### src/rtl/uart_pkg.sv
// Shared types and constants for the word-wide UART transmitter.
package uart_pkg;

  localparam int unsigned WORD_W        = 32;
  localparam int unsigned BYTE_W        = 8;
  localparam int unsigned NBYTE_W       = 2;
  localparam int unsigned BIT_IDX_W     = 3;
  localparam int unsigned MIN_DATA_BITS = 5;
  localparam int unsigned MAX_DATA_BITS = 8;
  localparam int unsigned MAX_STOP_BITS = 2;

  typedef enum logic [2:0] {
    TX_IDLE,
    TX_START,
    TX_DATA,
    TX_PARITY,
    TX_STOP
  } sm_t;

  typedef enum logic [1:0] {
    PAR_NONE = 2'd0,
    PAR_ODD  = 2'd1,
    PAR_EVEN = 2'd2
  } parity_e;

  // Word latched on a transfer; the divisor is held separately since its width is a parameter.
  typedef struct packed {
    logic [WORD_W-1:0]  data;
    logic [NBYTE_W-1:0] nbytes;
  } word_req_t;

  // XOR of the low nbits of a byte lane, optionally inverted for odd parity.
  function automatic logic char_parity(input logic [BYTE_W-1:0] b,
                                       input int unsigned       nbits,
                                       input logic              odd);
    logic p;
    p = 1'b0;
    for (int unsigned k = 0; k < BYTE_W; k++) begin
      if (k < nbits) p = p ^ b[3'(k)];
    end
    return p ^ odd;
  endfunction

endpackage

### src/rtl/uart_baud_tick.sv
// Bit-period timer: reloadable down-counter with a registered tick on the last cycle of each bit.
module uart_baud_tick
  import uart_pkg::*;
#(
  parameter int unsigned DIV_W = 16
) (
  input  logic             i_clk,
  input  logic             i_rst,
  input  logic             i_load,
  input  logic             i_en,
  input  logic [DIV_W-1:0] i_div,
  output logic             o_tick
);

  logic [DIV_W-1:0] r_cnt;
  logic [DIV_W-1:0] w_cnt_nxt;
  logic             r_tick;
  logic             w_tick_nxt;

  // Tick is predicted one cycle early so it can be registered; i_div is always >= 1 here.
  always_comb begin
    w_cnt_nxt  = '0;
    w_tick_nxt = 1'b0;
    if (i_load || (i_en && (r_cnt == '0))) begin
      w_cnt_nxt = i_div - DIV_W'(1);
    end else if (i_en) begin
      w_cnt_nxt = r_cnt - DIV_W'(1);
    end
    w_tick_nxt = (i_load || i_en) && (w_cnt_nxt == '0);
  end

  always_ff @(posedge i_clk) begin
    if (i_rst) begin
      r_cnt  <= '0;
      r_tick <= 1'b0;
    end else begin
      r_cnt  <= w_cnt_nxt;
      r_tick <= w_tick_nxt;
    end
  end

  assign o_tick = r_tick;

endmodule

### src/rtl/uart_tx_word.sv
// UART transmitter serialising 1-4 byte lanes of a 32-bit word, LSB lane first, with
// parametrised character width, parity and stop bits.
module uart_tx_word
  import uart_pkg::*;
#(
  parameter int unsigned DATA_BITS = 8,
  parameter int unsigned PARITY    = 0,
  parameter int unsigned STOP_BITS = 1,
  parameter int unsigned DIV_W     = 16
) (
  input  logic               i_clk,
  input  logic               i_rst,
  input  logic [WORD_W-1:0]  i_data,
  input  logic [NBYTE_W-1:0] i_nbytes,
  input  logic [DIV_W-1:0]   i_div,
  input  logic               i_valid,
  output logic               o_accept,
  output logic               o_tx,
  output logic               o_busy
);

  localparam logic [BIT_IDX_W-1:0] LAST_BIT  = BIT_IDX_W'(DATA_BITS - 1);
  localparam logic                 LAST_STOP = 1'(STOP_BITS - 1);
  localparam bit                   HAS_PAR   = (PARITY != 0);
  localparam logic                 PAR_INV   = (PARITY == 32'(PAR_ODD));

  sm_t                  r_state;
  sm_t                  w_state_nxt;
  word_req_t            r_req;
  logic [DIV_W-1:0]     r_div;
  logic [DIV_W-1:0]     w_div_in;
  logic [DIV_W-1:0]     w_div_sel;
  logic [BIT_IDX_W-1:0] r_bit_idx;
  logic [BIT_IDX_W-1:0] w_bit_idx_nxt;
  logic [NBYTE_W-1:0]   r_byte_idx;
  logic [NBYTE_W-1:0]   w_byte_idx_nxt;
  logic                 r_stop_idx;
  logic                 w_stop_idx_nxt;
  logic                 r_tx;
  logic                 w_tx_nxt;
  logic                 r_busy;
  logic                 w_xfer;
  logic                 w_tick;
  logic                 w_run;
  logic [BYTE_W-1:0]    w_byte;

  assign o_accept  = (r_state == TX_IDLE) && !i_rst;
  assign w_xfer    = i_valid && o_accept;
  assign w_div_in  = (i_div == '0) ? DIV_W'(1) : i_div;
  // The timer loads straight from the port on the transfer edge, from the latch afterwards.
  assign w_div_sel = w_xfer ? w_div_in : r_div;
  assign w_run     = (w_state_nxt != TX_IDLE);
  assign w_byte    = r_req.data[{r_byte_idx, 3'b000} +: BYTE_W];

  uart_baud_tick #(
    .DIV_W (DIV_W)
  ) u_baud (
    .i_clk  (i_clk),
    .i_rst  (i_rst),
    .i_load (w_xfer),
    .i_en   (w_run),
    .i_div  (w_div_sel),
    .o_tick (w_tick)
  );

  // Word, byte count and divisor are captured only on a transfer.
  always_ff @(posedge i_clk) begin
    if (i_rst) begin
      r_req <= '0;
      r_div <= '0;
    end else if (w_xfer) begin
      r_req.data   <= i_data;
      r_req.nbytes <= i_nbytes;
      r_div        <= w_div_in;
    end
  end

  always_ff @(posedge i_clk) begin
    if (i_rst) begin
      r_state    <= TX_IDLE;
      r_bit_idx  <= '0;
      r_byte_idx <= '0;
      r_stop_idx <= 1'b0;
      r_tx       <= 1'b1;
      r_busy     <= 1'b0;
    end else begin
      r_state    <= w_state_nxt;
      r_bit_idx  <= w_bit_idx_nxt;
      r_byte_idx <= w_byte_idx_nxt;
      r_stop_idx <= w_stop_idx_nxt;
      r_tx       <= w_tx_nxt;
      r_busy     <= w_run;
    end
  end

  // Next state advances on bit ticks; the line level is derived from the next state so o_tx is registered.
  always_comb begin
    w_state_nxt    = r_state;
    w_bit_idx_nxt  = r_bit_idx;
    w_byte_idx_nxt = r_byte_idx;
    w_stop_idx_nxt = r_stop_idx;
    w_tx_nxt       = 1'b1;

    case (r_state)
      TX_IDLE: begin
        if (w_xfer) begin
          w_state_nxt    = TX_START;
          w_bit_idx_nxt  = '0;
          w_byte_idx_nxt = '0;
          w_stop_idx_nxt = 1'b0;
        end
      end
      TX_START: begin
        if (w_tick) w_state_nxt = TX_DATA;
      end
      TX_DATA: begin
        if (w_tick) begin
          if (r_bit_idx == LAST_BIT) begin
            w_bit_idx_nxt = '0;
            w_state_nxt   = HAS_PAR ? TX_PARITY : TX_STOP;
          end else begin
            w_bit_idx_nxt = r_bit_idx + 1'b1;
          end
        end
      end
      TX_PARITY: begin
        if (w_tick) w_state_nxt = TX_STOP;
      end
      TX_STOP: begin
        if (w_tick) begin
          if (r_stop_idx == LAST_STOP) begin
            w_stop_idx_nxt = 1'b0;
            if (r_byte_idx == r_req.nbytes) begin
              w_byte_idx_nxt = '0;
              w_state_nxt    = TX_IDLE;
            end else begin
              w_byte_idx_nxt = r_byte_idx + 1'b1;
              w_state_nxt    = TX_START;
            end
          end else begin
            w_stop_idx_nxt = r_stop_idx + 1'b1;
          end
        end
      end
      default: w_state_nxt = TX_IDLE;
    endcase

    case (w_state_nxt)
      TX_START:  w_tx_nxt = 1'b0;
      TX_DATA:   w_tx_nxt = w_byte[w_bit_idx_nxt];
      TX_PARITY: w_tx_nxt = char_parity(w_byte, DATA_BITS, PAR_INV);
      default:   w_tx_nxt = 1'b1;
    endcase
  end

  assign o_tx   = r_tx;
  assign o_busy = r_busy;

endmodule

### config.mk
export PLATFORM = asap7
export DESIGN_NAME = uart_tx_word
export DESIGN_NICKNAME = d
export VERILOG_FILES = /design/src/rtl/uart_pkg.sv /design/src/rtl/uart_baud_tick.sv /design/src/rtl/uart_tx_word.sv
export SDC_FILE = /design/constraint.sdc
export NUM_CORES = 1
export LEC_CHECK = 0
export BUFFER_PORTS_ARGS = -buffer_cell BUFx2_ASAP7_75t_R
export CORE_UTILIZATION = 40
export CORNER = BC
export DETAILED_ROUTE_END_ITERATION = 12
export PLACE_DENSITY = 0.58
export SKIP_LAST_GASP = 1
export SLEW_MARGIN = 20
export SYNTH_ARGS = -nofsm -noshare
export SYNTH_HDL_FRONTEND = slang
export SYNTH_SLANG_ARGS = --single-unit
### constraint.sdc
# times in ps, capacitances in fF
create_clock -name i_clk -period 460 [get_ports i_clk]
set_clock_uncertainty 15 [all_clocks]
set_input_delay 46 -clock i_clk [delete_from_list [all_inputs] [get_ports i_clk]]
set_output_delay 46 -clock i_clk [all_outputs]
set_load 2 [all_outputs]
# After elaboration in Yosys (flattened, before gate mapping)
# Cells that the tools add are included.
# W data, S select, Z words.
# classes
eq_ne,12
order_cmp,1
mux,29
n_bitwise,7
shift,1
n_reduce_logical,15
add_sub_neg,5
# op_table
cell,count
$mux W16,4
$logic_not A16 Y1,3
$shiftx A32 B6 Y8,1
$sub A16 B1 Y16 const B,2
$mux W3,10
$pmux W3 S5,1
$eq A3 B2 Y1 const B,4
$mux W2,4
$xor A1 B1 Y1,7
$eq A3 B1 Y1 const B,2
$eq A3 B3 Y1 const B,2
$pmux W3 S2,1
$mux W1,5
$logic_and A1 B1 Y1,4
$lt A3 B4 Y1 const B,1
$ne A2 B1 Y1 const B,2
$pmux W2 S2,1
$reduce_and A4 Y1,1
$add A3 B1 Y3 const B,1
$bmux W1 S3,1
$logic_not A3 Y1,1
$pmux W1 S3,1
$reduce_and A3 Y1,1
$reduce_bool A3 Y1,1
other kinds (8),9
# word_totals
inputBits,53
regBits,78
wordCells,81

# Longest topological paths before layout
# Gate-level depths: netlist of the first run.
# logic_depth
depth_word,11
mapped_depth,11
depth_no_buf,8

# Hierarchy
# From an unflattened synthesis of the first run, not the netlist that was laid out.
# unflattened
hier_cells,504
hier_area_um2,66.806
# by_module_without_submodules
mod,seq_area_each_um2,area_per_inst_um2,cells_each,instances
uart_tx_word,17.496,43.988,340,1
uart_baud_tick,4.957,22.818,164,1

# Least setup slack after synthesis of the first run
# No wires, ideal clock.
# synth_path
kind,flip-flop to flip-flop
start,register r_state[2]
end,"register u_baud.r_tick, in the netlist u_baud.o_tick"
setup_ps,15.4
path_slack_ps,163.7
stages_incl_launch_ff,10
synth_period_minus_slack_ps,296.3
t_arrival_ps,265.9
n_path_buf,1
cell_sequence,DFFHQNx1 -> INVx1 -> OR4x2 -> BUFx4f -> AOI21x1 -> AO221x2 -> OA31x2 -> AND3x1 -> AND5x1 -> AND5x2
# synth_between
elab_chain_len,11
# synth_rtl
element,line,source
from (decl),uart_tx_word.sv:27,sm_t r_state;
from (signal assigned),uart_tx_word.sv:87,r_state <= w_state_nxt;
"parallel branches: the longest is 10 deep, another holds $sub A16 B1 Y16",-,
$logic_and A1 B1 Y1 (*),uart_baud_tick.sv:29,w_tick_nxt = (i_load || i_en) && (w_cnt_nxt == '0);
to (signal assigned),uart_baud_tick.sv:38,r_tick <= w_tick_nxt;
to (decl),uart_baud_tick.sv:17,logic r_tick;
# Every way passes the cells marked *.
# A chain may end at the register's enable or synchronous reset.

# Worst setup path after layout of the first run
# Same ends and word-level chain as after synthesis.

==> impl_metrics.py, run 1 <==
metrics = {
    "pwr": {
        "power_leakage_nw": 47.97,
        "clkPwrFrac_pct": 20.0,
        "vdd_drop_max_v": 0.003501,
        "finalPower_mw": 0.9494,
        "power_density_mw_per_mm2": 12060,
        "p_comb_share_pct": 45.4,
        "switching_share_pct": 35.45,
        "internal_power_mw": 0.6128,
        "p_sw_mw": 0.3365,
        "seqPwrFrac_pct": 34.6,
    },
    "global_routing": {
        "grt.total_usage_pct": 8.145,
        "grt_pass1_wl_um": 2388,
        "grt_pass1_vias": 4856,
        "gr-total-overflow": 0,
        "grt_max_degree": 62,
    },
    "clock_tree": {
        "cts_sinks": 77,
        "clk_pin_slew_ps": 21,
        "clk_path_buf_depth": 2,
        "cts-root-buf": "BUFx4",
        "htree_num_levels": 3,
        "clk_latency_ps": 48,
        "cts_tree": "done",
        "cts_buffers": 9,
        "cts_setup_buffers": 0,
    },
    "placement": {
        "dp_slack_ps": 84.96,
        "dp.cells": 675,
        "globalplace.congestion": 0.5617,
        "dpl_cell_area_sq_um": 74.24,
        "io_buffers": 55,
        "dp_hpwl_um": 1126,
    },
    "worst_setup_path": {
        "crit_type": "flip-flop to flip-flop",
        "required_ps": 485,
        "rr_startpoint": "r_state[2]",
        "crit_family": "simple AND/OR/NAND/NOR gates",
        "cp.arrival_ps": 419,
        "ff2ff_setup_slack_ps": 66,
        "path_cells": "BUFx3, INVx1, OR4x2, BUFx6f, AND3x1, AO21x1, AOI21x1, OA31x2, AND5x1, AND5x2",
        "crit_buf_inv": 3,
        "cp-end-kind": "flip-flop",
        "r2r_cells": 10,
        "crit_slowest_cell": "OR4x2",
        "r2r_end": "u_baud.o_tick",
        "crit_start": "r_state[2]",
        "worst_path_largest_cell_delay_ps": 72,
        "cp_max_fo": 61,
        "start_kind": "flip-flop",
    },
    "finish": {
        "layout-drive-gt1-share_pct": 41.11,
        "fin_nets": 678,
        "num_antenna_cells": 0,
        "area_delta_synth_final_pct": 12.76,
        "layout.cells.non_filler": 726,
        "final_util_pct": 46.10,
        "fin_area_sq_um": 78.72,
    },
    "route": {
        "drtAntennaViolNets": 0,
        "viasPerCell": 7.160,
        "drt_iter0_drc": 124,
        "wl_per_cell_um": 2.070,
        "wirelength_um": 1503,
        "drc_errors": 0,
        "dr_total_vias": 5198,
        "firstDrtPassIters": 4,
    },
    "timing": {
        "setup_viol": 0,
        "rsz0062_at_grt": "false",
        "holdWs_ps": 5.985,
        "slew_headroom_pct": 56.01,
        "setup_slack_ps": 66.18,
        "max_freq_mhz": 2539,
        "finalSetupTns_ps": 0,
        "min_period_ps": 393.8,
        "hold_violations": 0,
        "tightest_slew_ps": 140.8,
        "fin_crit_sh_pct": 85.61,
        "finalMaxSlewViolations": 0,
    },
    "worst_hold_path": {
        "hold_depth": 3,
        "hp-start": "i_data[17]",
        "hp-class": "input port to flip-flop",
        "min_to": "r_req[19]",
    },
    "logic_synthesis": {
        "async_flop_share_pct": 0,
        "netlist_top_cells_area": "DFFHQNx1 (32%), OA21x2 (8.2%), NOR2x1 (5.8%), OAI21x1 (5.7%), AO21x1 (4.8%)",
        "yosysWarningCount": 1,
        "ys_types": 43,
        "synth_flop_cell": "DFFHQNx1",
        "synth_top_cell_area_share_pct": 32.16,
        "synthesis.nets": 606,
        "yosys.area.top_type": "DFFHQNx1",
        "synthCells": 553,
        "synthTopCellsByCount": "DFFHQNx1 (77), OA21x2 (56), NOR2x1 (46)",
        "avgSynthCellArea_sq_um": 0.1262,
        "ys_seq_area_share_pct": 32.16,
        "synth-seq-cells": 77,
        "yosysMostFrequentCell": "DFFHQNx1",
        "synthesis.area_sq_um": 69.81,
    },
    "status": {
        "status": "finished, final reports clean",
    },
    "floorplanning": {
        "rows": 48,
        "chipWidth_um": 15.21,
        "chipHeight_um": 15.21,
        "die-area_sq_um": 231.3,
        "start_util_pct": 40.88,
        "io_pins": 56,
        "core_sq_um": 170.8,
    },
    "run": {
        "max_cap_violations": 0,
    },
}
how the worst max path moves through the flow:
stage                    endpoint  slack, ps  depth (start not counted)
floorplan           u_baud.o_tick        164                          9
detailed placement  u_baud.o_tick         85                         10
CTS                 u_baud.o_tick         87                         10
global placement    u_baud.o_tick         87                          9
finish              u_baud.o_tick         66                         10
global route        u_baud.o_tick         61                         10
routing by layer:
layer,share of wire [%],vias up,wire (um),track usage [%]
M1,-,2094,-,-
M2,44,2852,665,19.82
M3,46,224,695,15.22
M4,7.3,28,110,2.370
M5,2.1,0,32,2.359
M6,0,0,0,0
M7,0,-,0,0
tightest hold or removal path: cells and delay by family:
kind,cells,cell delay [ps]
compound gates,1,16
buf+inv,2,22
layout make-up:
type / count / area [sq um]
fillers: 899 / 92.04
repair buffers: 96 / 7.144
inverters: 41 / 1.808
flip-flops and latches: 77 / 22.45
clock buffers: 11 / 1.429
clock inverters: 5 / 0.4957
multi-input cells: 400 / 42.59
well taps: 96 / 2.799
what timing repair did:
item	CTS	global route
endpoints found under the hold margin	35	0
gates resized for setup	0	0
hold buffers	35	0
power groups by stage:
stage	clock network (mW)	registers, mW	logic (mW)
2_1_floorplan	0	0.333	0.391
3_3_place_gp	0	0.338	0.420
3_5_place_dp	0	0.338	0.423
4_1_cts	0.193	0.329	0.431
5_1_grt	0.201	0.330	0.448
6_report	0.189	0.329	0.431
cells in the final DEF (no fill, tap or decap), types with 3 or more instances in the layout:
| master | Yosys | layout |
|---|---|---|
| OA211x2 | 22 | 22 |
| BUFx4 | 0 | 9 |
| NAND3x1 | 3 | 3 |
| OAI21x1 | 34 | 34 |
| XOR2x2 | 4 | 4 |
| AND3x1 | 24 | 24 |
| OA21x2 | 56 | 56 |
| OR5x1 | 4 | 4 |
| AND4x1 | 6 | 6 |
| BUFx2 | 23 | 91 |
| NAND2x1 | 34 | 34 |
| AO32x1 | 3 | 3 |
| OR4x1 | 6 | 6 |
| BUFx3 | 7 | 5 |
| AOI211x1 | 3 | 3 |
| OR3x1 | 17 | 17 |
| AND5x1 | 12 | 12 |
| AO211x2 | 3 | 3 |
| AOI21x1 | 15 | 15 |
| AO21x1 | 38 | 38 |
| INVx5 | 0 | 3 |
| XNOR2x2 | 17 | 17 |
| INVx1 | 40 | 40 |
| NOR2x1 | 46 | 46 |
| AO21x2 | 4 | 4 |
| DFFHQNx1 | 77 | 77 |
| AND2x2 | 28 | 28 |
| OR2x2 | 3 | 3 |
cells by family (layout without fill, tap and decap cells):
| family | Yosys count | after routing | synth area share (%) |
|---|---|---|---|
| AOI/OAI and AO/OA | 191 | 191 | 30.76 |
| and+or+nand+nor | 187 | 187 | 25.17 |
| xor gates and xnor gates | 22 | 22 | 5.075 |
| DFF | 77 | 77 | 32.16 |
| buffers and inverters | 76 | 153 | 6.830 |
sequential cells by signal, indices dropped and copies added, names as in the netlist, 2 cells and up:
register,cells
r_div,16
u_baud.r_cnt,16
r_bit_idx,3
r_state,3
r_req,34
r_byte_idx,2
Note: power is estimated with default switching activity, not from simulation.
==> run 2: changes to the inputs <==
--- a/config.mk
+++ b/config.mk
@@ -9,7 +9,7 @@
 export CORE_UTILIZATION = 40
 export CORNER = BC
 export DETAILED_ROUTE_END_ITERATION = 12
-export PLACE_DENSITY = 0.58
+export PLACE_DENSITY_LB_ADDON = 0.08
 export SKIP_LAST_GASP = 1
 export SLEW_MARGIN = 20
 export SYNTH_ARGS = -nofsm -noshare
==> run 2 against run 1 <==
Against the previous run: worst hold slack worse by 0.55 ps; combinational power is essentially flat; maximum frequency up 3.8%; critical path depth is 1 lower; wire length barely moved; sequential power is essentially flat; final cell count stayed put; utilization increased by 0.12 points; global-route usage is 0.087 points lower; die area unchanged; final area is 0.26% higher; critical path type unchanged.
==> impl_metrics.py, run 2 (synthesis gave the netlist of run 1 again) <==
metrics = {
    "worst_hold_path": {
        "min_to": "r_req[23]",
        "hp-start": "i_data[21]",
        "hold_depth": 3,
        "hp-class": "input port to flip-flop",
    },
    "finish": {
        "num_antenna_cells": 0,
        "multi_input_area_sq_um": 42.59,
        "top_register": "r_req",
        "area_delta_synth_final_pct": 13.05,
        "ff_latch_area_sq_um": 22.45,
        "largest_reg_flops": 34,
        "fillCellCount": 906,
        "fin_nets": 678,
        "layout-drive-gt1-share_pct": 41.11,
        "final_common_cell": "BUFx2",
        "reg_top3": "r_req: 34 flops, r_div: 16 flops, u_baud.r_cnt: 16 flops",
        "final_cell_mix": "BUFx2 (89), DFFHQNx1 (77), OA21x2 (56), NOR2x1 (46), INVx1 (40)",
    },
    "route": {
        "firstDrtPassIters": 4,
        "wl_per_cell_um": 2.072,
        "dr_total_vias": 5187,
        "drt_iter0_drc": 130,
        "viasPerCell": 7.145,
        "dr_wl_m4_um": 118,
        "wirelength_um": 1504,
        "drc_errors": 0,
        "drtAntennaViolNets": 0,
        "wl_m3_um": 634,
        "m2Wirelength_um": 708,
    },
    "timing": {
        "finalSetupTns_ps": 0,
        "fin_crit_sh_pct": 82.47,
        "tightest_slew_ps": 134.9,
        "finalMaxSlewViolations": 0,
        "rsz0062_at_grt": "false",
        "setup_viol": 0,
        "slew_headroom_pct": 57.84,
        "max_freq_mhz": 2636,
        "min_period_ps": 379.4,
        "setup_slack_ps": 80.64,
        "hold_violations": 0,
    },
    "pwr": {
        "clkPwrFrac_pct": 18.6,
        "vdd_drop_max_v": 0.002549,
        "seqPwrFrac_pct": 35.2,
        "switching_share_pct": 36.75,
        "finalPower_mw": 0.9327,
        "power_leakage_nw": 47.72,
        "power_density_mw_per_mm2": 11820,
        "internal_power_mw": 0.5899,
        "p_sw_mw": 0.3427,
        "p_comb_share_pct": 46.2,
    },
    "clock_tree": {
        "cts_sinks": 77,
        "cts-root-buf": "BUFx4",
        "clk_pin_slew_ps": 21,
        "clk_path_buf_depth": 2,
        "cts_tree": "done",
        "cts_setup_buffers": 0,
        "cts_buffers": 9,
        "clk_latency_ps": 49,
        "htree_num_levels": 3,
    },
    "worst_setup_path": {
        "start_kind": "flip-flop",
        "r2r_end": "u_baud.o_tick",
        "cp-end-kind": "flip-flop",
        "crit_type": "flip-flop to flip-flop",
        "ff2ff_setup_slack_ps": 81,
        "cp.arrival_ps": 413,
        "cp_max_fo": 30,
        "r2r_cells": 9,
        "rr_startpoint": "r_state[2]",
        "required_ps": 494,
    },
    "floorplanning": {
        "chipHeight_um": 15.21,
        "rows": 48,
        "start_util_pct": 40.88,
        "io_pins": 56,
        "core_sq_um": 170.8,
        "chipWidth_um": 15.21,
        "die-area_sq_um": 231.3,
    },
    "run": {
        "max_cap_violations": 0,
    },
    "placement": {
        "io_buffers": 55,
        "globalplace.congestion": 0.5490,
        "dp_slack_ps": 83.02,
        "dp_hpwl_um": 1102,
    },
    "global_routing": {
        "grt.total_usage_pct": 8.057,
        "grt_max_degree": 59,
        "gr-total-overflow": 0,
        "grt_pass1_vias": 4754,
        "grt_pass1_wl_um": 2348,
    },
    "status": {
        "status": "finished, final reports clean",
    },
}
run 2: repair_timing:
action | 4_1_cts | 5_1_grt
gates resized for setup | 0 | 0
setup endpoints to repair | 0 | 0
endpoints found under the hold margin | 34 | 0
hold buffers | 34 | 0
run 2: worst max path at each step:
stage               startpoint            end  slack, ps
detailed placement  r_state[2]  u_baud.o_tick         83
finish              r_state[2]  u_baud.o_tick         81
global placement    r_state[2]  u_baud.o_tick         89
floorplan           r_state[2]  u_baud.o_tick        164
CTS                 r_state[2]  u_baud.o_tick         84
global route        r_state[2]  u_baud.o_tick         72
run 2: critical path, cell delays in order (launching register included):
cell      delay (ps)
DFFHQNx1          38
BUFx3             24
INVx1             24
OR4x2             70
OA211x2           61
AO21x2            36
OA33x2            35
OA211x2           27
AND5x1            20
AND5x2            21
run 2: power by group through the flow:
| stage | Combinational (mW) | Sequential [mW] | Clock, mW |
|---|---|---|---|
| 6_report | 0.431 | 0.328 | 0.174 |
| 5_1_grt | 0.447 | 0.330 | 0.184 |
| 4_1_cts | 0.429 | 0.328 | 0.177 |
| 3_5_place_dp | 0.422 | 0.338 | 0 |
| 3_3_place_gp | 0.422 | 0.338 | 0 |
| 2_1_floorplan | 0.391 | 0.333 | 0 |
run 2: layout make-up:
type,instances,share of cell area [%]
multi-input cells,400,53.96
flip-flops and latches,77,28.45
repair buffers,96,9.071
well taps,96,3.547
inverters,41,2.291
clock inverters,6,1.367
clock buffers,10,1.312
run 2: stage by stage:
| step | hold slack (ps) | area (sq um) | std cells | utilization [%] |
|---|---|---|---|---|
| 2_1_floorplan | 29.70 | 69.81 | 553 | - |
| 3_3_place_gp | 30.66 | 74.33 | 676 | 43.53 |
| 3_5_place_dp | 30.88 | 74.33 | 676 | 43.53 |
| 4_1_cts | 3.464 | 78.92 | 726 | 46.22 |
| 5_1_grt | 2.075 | 78.92 | 726 | 46.22 |
| 6_report | 5.432 | 78.92 | 726 | 46.22 |
run 2: layer usage:
metal,vias to the layer above,global-route usage (%),part of all wire (%)
M7,-,0,0
M6,0,0,0
M5,0,2.735,2.8
M4,37,2.353,7.8
M3,248,13.75,42
M2,2809,20.82,47
M1,2093,-,-
==> run 3: changes to the inputs <==
--- a/config.mk
+++ b/config.mk
@@ -5,6 +5,7 @@
 export SDC_FILE = /design/constraint.sdc
 export NUM_CORES = 1
 export LEC_CHECK = 0
+export ABC_AREA = 1
 export BUFFER_PORTS_ARGS = -buffer_cell BUFx2_ASAP7_75t_R
 export CORE_UTILIZATION = 40
 export CORNER = BC
==> constraint.sdc (replaced) <==
# times in ps, capacitances in fF
create_clock -name i_clk -period 376 [get_ports i_clk]
set_clock_uncertainty 15 [all_clocks]
set_input_delay 37.6 -clock i_clk [delete_from_list [all_inputs] [get_ports i_clk]]
set_output_delay 37.6 -clock i_clk [all_outputs]
set_load 2 [all_outputs]
==> run 3 against run 2 <==
Against the previous run: final area increased by 7.8%; global-route usage fell by 0.25 points; clock power is 40% higher; setup slack worse by 49 ps; sequential power grew 27%; first-iteration DRC count down 9.2%; maximum frequency rose by 10%; sequential share of layout area is 2.1 points lower; synthesized cell count up 10%; count of clock-buffer cells in the layout grew 3; die area grew 5.7%; synthesized area up 6.5%; critical endpoint unchanged; largest power group unchanged; highest routed layer unchanged.
==> impl_metrics.py, run 3 <==
metrics = {
    "status": {
        "status": "finished, final reports clean",
    },
    "worst_setup_path": {
        "r2r_cells": 15,
        "required_ps": 400,
        "r2r_end": "u_baud.o_tick",
        "cp-end-kind": "flip-flop",
        "ff2ff_setup_slack_ps": 32,
        "cp.arrival_ps": 369,
        "cp_max_fo": 14,
        "rr_startpoint": "r_state[2]",
        "start_kind": "flip-flop",
        "crit_type": "flip-flop to flip-flop",
    },
    "finish": {
        "multi_input_area_sq_um": 46.55,
        "num_antenna_cells": 0,
        "fin_nets": 754,
        "largest_reg_flops": 34,
        "top_register": "r_req",
        "final_common_cell": "NAND2x1",
        "area_delta_synth_final_pct": 14.37,
        "layout-drive-gt1-share_pct": 31.87,
        "final_cell_mix": "NAND2x1 (114), BUFx2 (102), DFFHQNx1 (77), NOR2x1 (66), INVx1 (60)",
        "ff_latch_area_sq_um": 22.45,
        "fillCellCount": 976,
        "reg_top3": "r_req: 34 flops, r_div: 16 flops, u_baud.r_cnt: 16 flops",
    },
    "logic_synthesis": {
        "synthesis.area_sq_um": 74.37,
        "async_flop_share_pct": 0,
        "synth_flop_cell": "DFFHQNx1",
        "synth_top_cell_area_share_pct": 30.19,
        "ys_seq_area_share_pct": 30.19,
        "synthesis.nets": 664,
        "avgSynthCellArea_sq_um": 0.1217,
        "synthCells": 611,
        "yosysWarningCount": 1,
        "yosysMostFrequentCell": "NAND2x1",
        "synthTopCellsByCount": "NAND2x1 (114), DFFHQNx1 (77), NOR2x1 (66)",
        "yosys.area.top_type": "DFFHQNx1",
        "ys_types": 30,
        "synth-seq-cells": 77,
        "netlist_top_cells_area": "DFFHQNx1 (30%), NAND2x1 (13%), NOR2x1 (7.8%), NAND3x1 (6.0%), OAI21x1 (5.6%)",
    },
    "global_routing": {
        "gr-total-overflow": 0,
        "m2_usage_pct": 20.73,
        "grt.total_usage_pct": 7.811,
        "grt_busiest_layer": "M2",
        "grtUsagem4_pct": 1.674,
        "grt_use_m3_pct": 13.27,
        "grt_pass1_vias": 5041,
        "grt_max_degree": 48,
        "grt_pass1_wl_um": 2443,
    },
    "clock_tree": {
        "clk_path_buf_depth": 2,
        "htree_num_levels": 3,
        "cts_tree": "done",
        "cts_sinks": 77,
        "clk_latency_ps": 48,
        "cts-root-buf": "BUFx4",
        "cts_buffers": 9,
        "cts_setup_buffers": 0,
        "clk_pin_slew_ps": 20,
    },
    "floorplanning": {
        "io_pins": 56,
        "start_util_pct": 40.48,
        "rows": 50,
        "chipHeight_um": 15.64,
        "die-area_sq_um": 244.5,
        "core_sq_um": 183.7,
        "chipWidth_um": 15.64,
    },
    "timing": {
        "fin_crit_sh_pct": 91.57,
        "tightest_slew_ps": 91.04,
        "slew_headroom_pct": 71.55,
        "finalMaxSlewViolations": 0,
        "setup_viol": 0,
        "min_period_ps": 344.3,
        "max_freq_mhz": 2904,
        "hold_violations": 0,
        "setup_slack_ps": 31.70,
        "rsz0062_at_grt": "false",
        "finalSetupTns_ps": 0,
    },
    "pwr": {
        "power_density_mw_per_mm2": 15610,
        "vdd_drop_max_v": 0.003779,
        "power_leakage_nw": 52.56,
    },
    "placement": {
        "dp_hpwl_um": 1130,
        "io_buffers": 55,
        "globalplace.congestion": 0.5583,
        "dp_slack_ps": 28.74,
    },
    "route": {
        "wl_per_cell_um": 1.862,
        "drtAntennaViolNets": 0,
        "drc_errors": 0,
        "dr_total_vias": 5338,
        "viasPerCell": 6.623,
        "drt_iter0_drc": 118,
        "wirelength_um": 1501,
        "firstDrtPassIters": 2,
    },
    "worst_hold_path": {
        "hp-class": "input port to flip-flop",
        "hp-start": "i_data[4]",
        "min_to": "r_req[6]",
        "hold_depth": 3,
    },
    "run": {
        "max_cap_violations": 0,
    },
}
-- run 3: changes by cell type after synthesis, sizes merged, moves of 17 or more --
| cell | change |
|---|---|
| INV | +23 |
| NOR2 | +24 |
| NAND3 | +25 |
| OA21 | -44 |
| OR3 | -17 |
| NAND2 | +85 |
-- run 3: cell families (layout without fill, tap and decap cells) --
group	Yosys count	in the layout	synth area share (%)
DFF	77	77	30.19
and+or+nand+nor	267	267	35.93
xor gates and xnor gates	20	20	4.313
AOI/OAI and AO/OA	152	152	22.35
buffers and inverters	95	190	7.214
-- run 3: worst max-delay path: stages, from the launching register on --
cell      delay [ps]
DFFHQNx1          53
INVx1             30
NOR2x1            20
NAND2x2           14
NOR2x2            25
NAND2x1           17
OAI21x1           24
NAND2x2           21
INVx2             12
NAND2x2           22
NOR3x1            20
OAI21x1           18
NAND3x1           11
NOR2x1            10
NAND2x1            8
NOR3x1             9
-- run 3: area by class of cell --
type / instances / area share (%)
Clock buffer: 13 / 2.040
Multi-Input combinational cell: 439 / 54.73
Timing Repair Buffer: 110 / 9.667
Sequential cell: 77 / 26.40
Inverter: 64 / 3.394
Tap cell: 100 / 3.428
Clock inverter: 3 / 0.3428
-- run 3: repair_timing --
| action | 4_1_cts | 5_1_grt |
|---|---|---|
| hold buffers | 43 | 2 |
| gates resized for setup | 0 | 0 |
| hold endpoints to repair | 35 | 2 |
-- run 3: routing by layer --
| layer | wire, um | share of wire (%) |
|---|---|---|
| M5 | 54 | 3.6 |
| M4 | 77 | 5.1 |
| M3 | 636 | 42 |
| M2 | 733 | 49 |
| M6 | 0 | 0 |
| M7 | 0 | 0 |
-- run 3: power by group --
group	total, mW	switching [mW]	internal (mW)
logic	0.667	0.386	0.281
registers	0.418	0.0356	0.382
clock network	0.243	0.120	0.123
total	1.33	0.542	0.786
-- run 3: worst max path at each step --
stage,slack [ps],from,cells past startpoint,to
6_report,32,r_state[2],15,u_baud.o_tick
5_1_grt,19,r_state[2],15,u_baud.o_tick
4_1_cts,32,r_state[2],15,u_baud.o_tick
3_5_place_dp,29,r_state[2],16,u_baud.o_tick
3_3_place_gp,34,r_state[2],14,u_baud.o_tick
2_1_floorplan,56,r_state[2],14,u_baud.o_tick
-- run 3: through the flow --
step	util, %	total power, mW	cell area, sq um	cells	hold slack [ps]
global placement	43.41	1.087	79.75	745	35.76
CTS	46.22	1.333	84.91	804	1.705
detailed placement	43.41	1.086	79.75	745	35.03
floorplan	-	1.026	74.37	611	26.18
global route	46.30	1.377	85.06	806	0.2633
finish	46.30	1.328	85.06	806	3.797
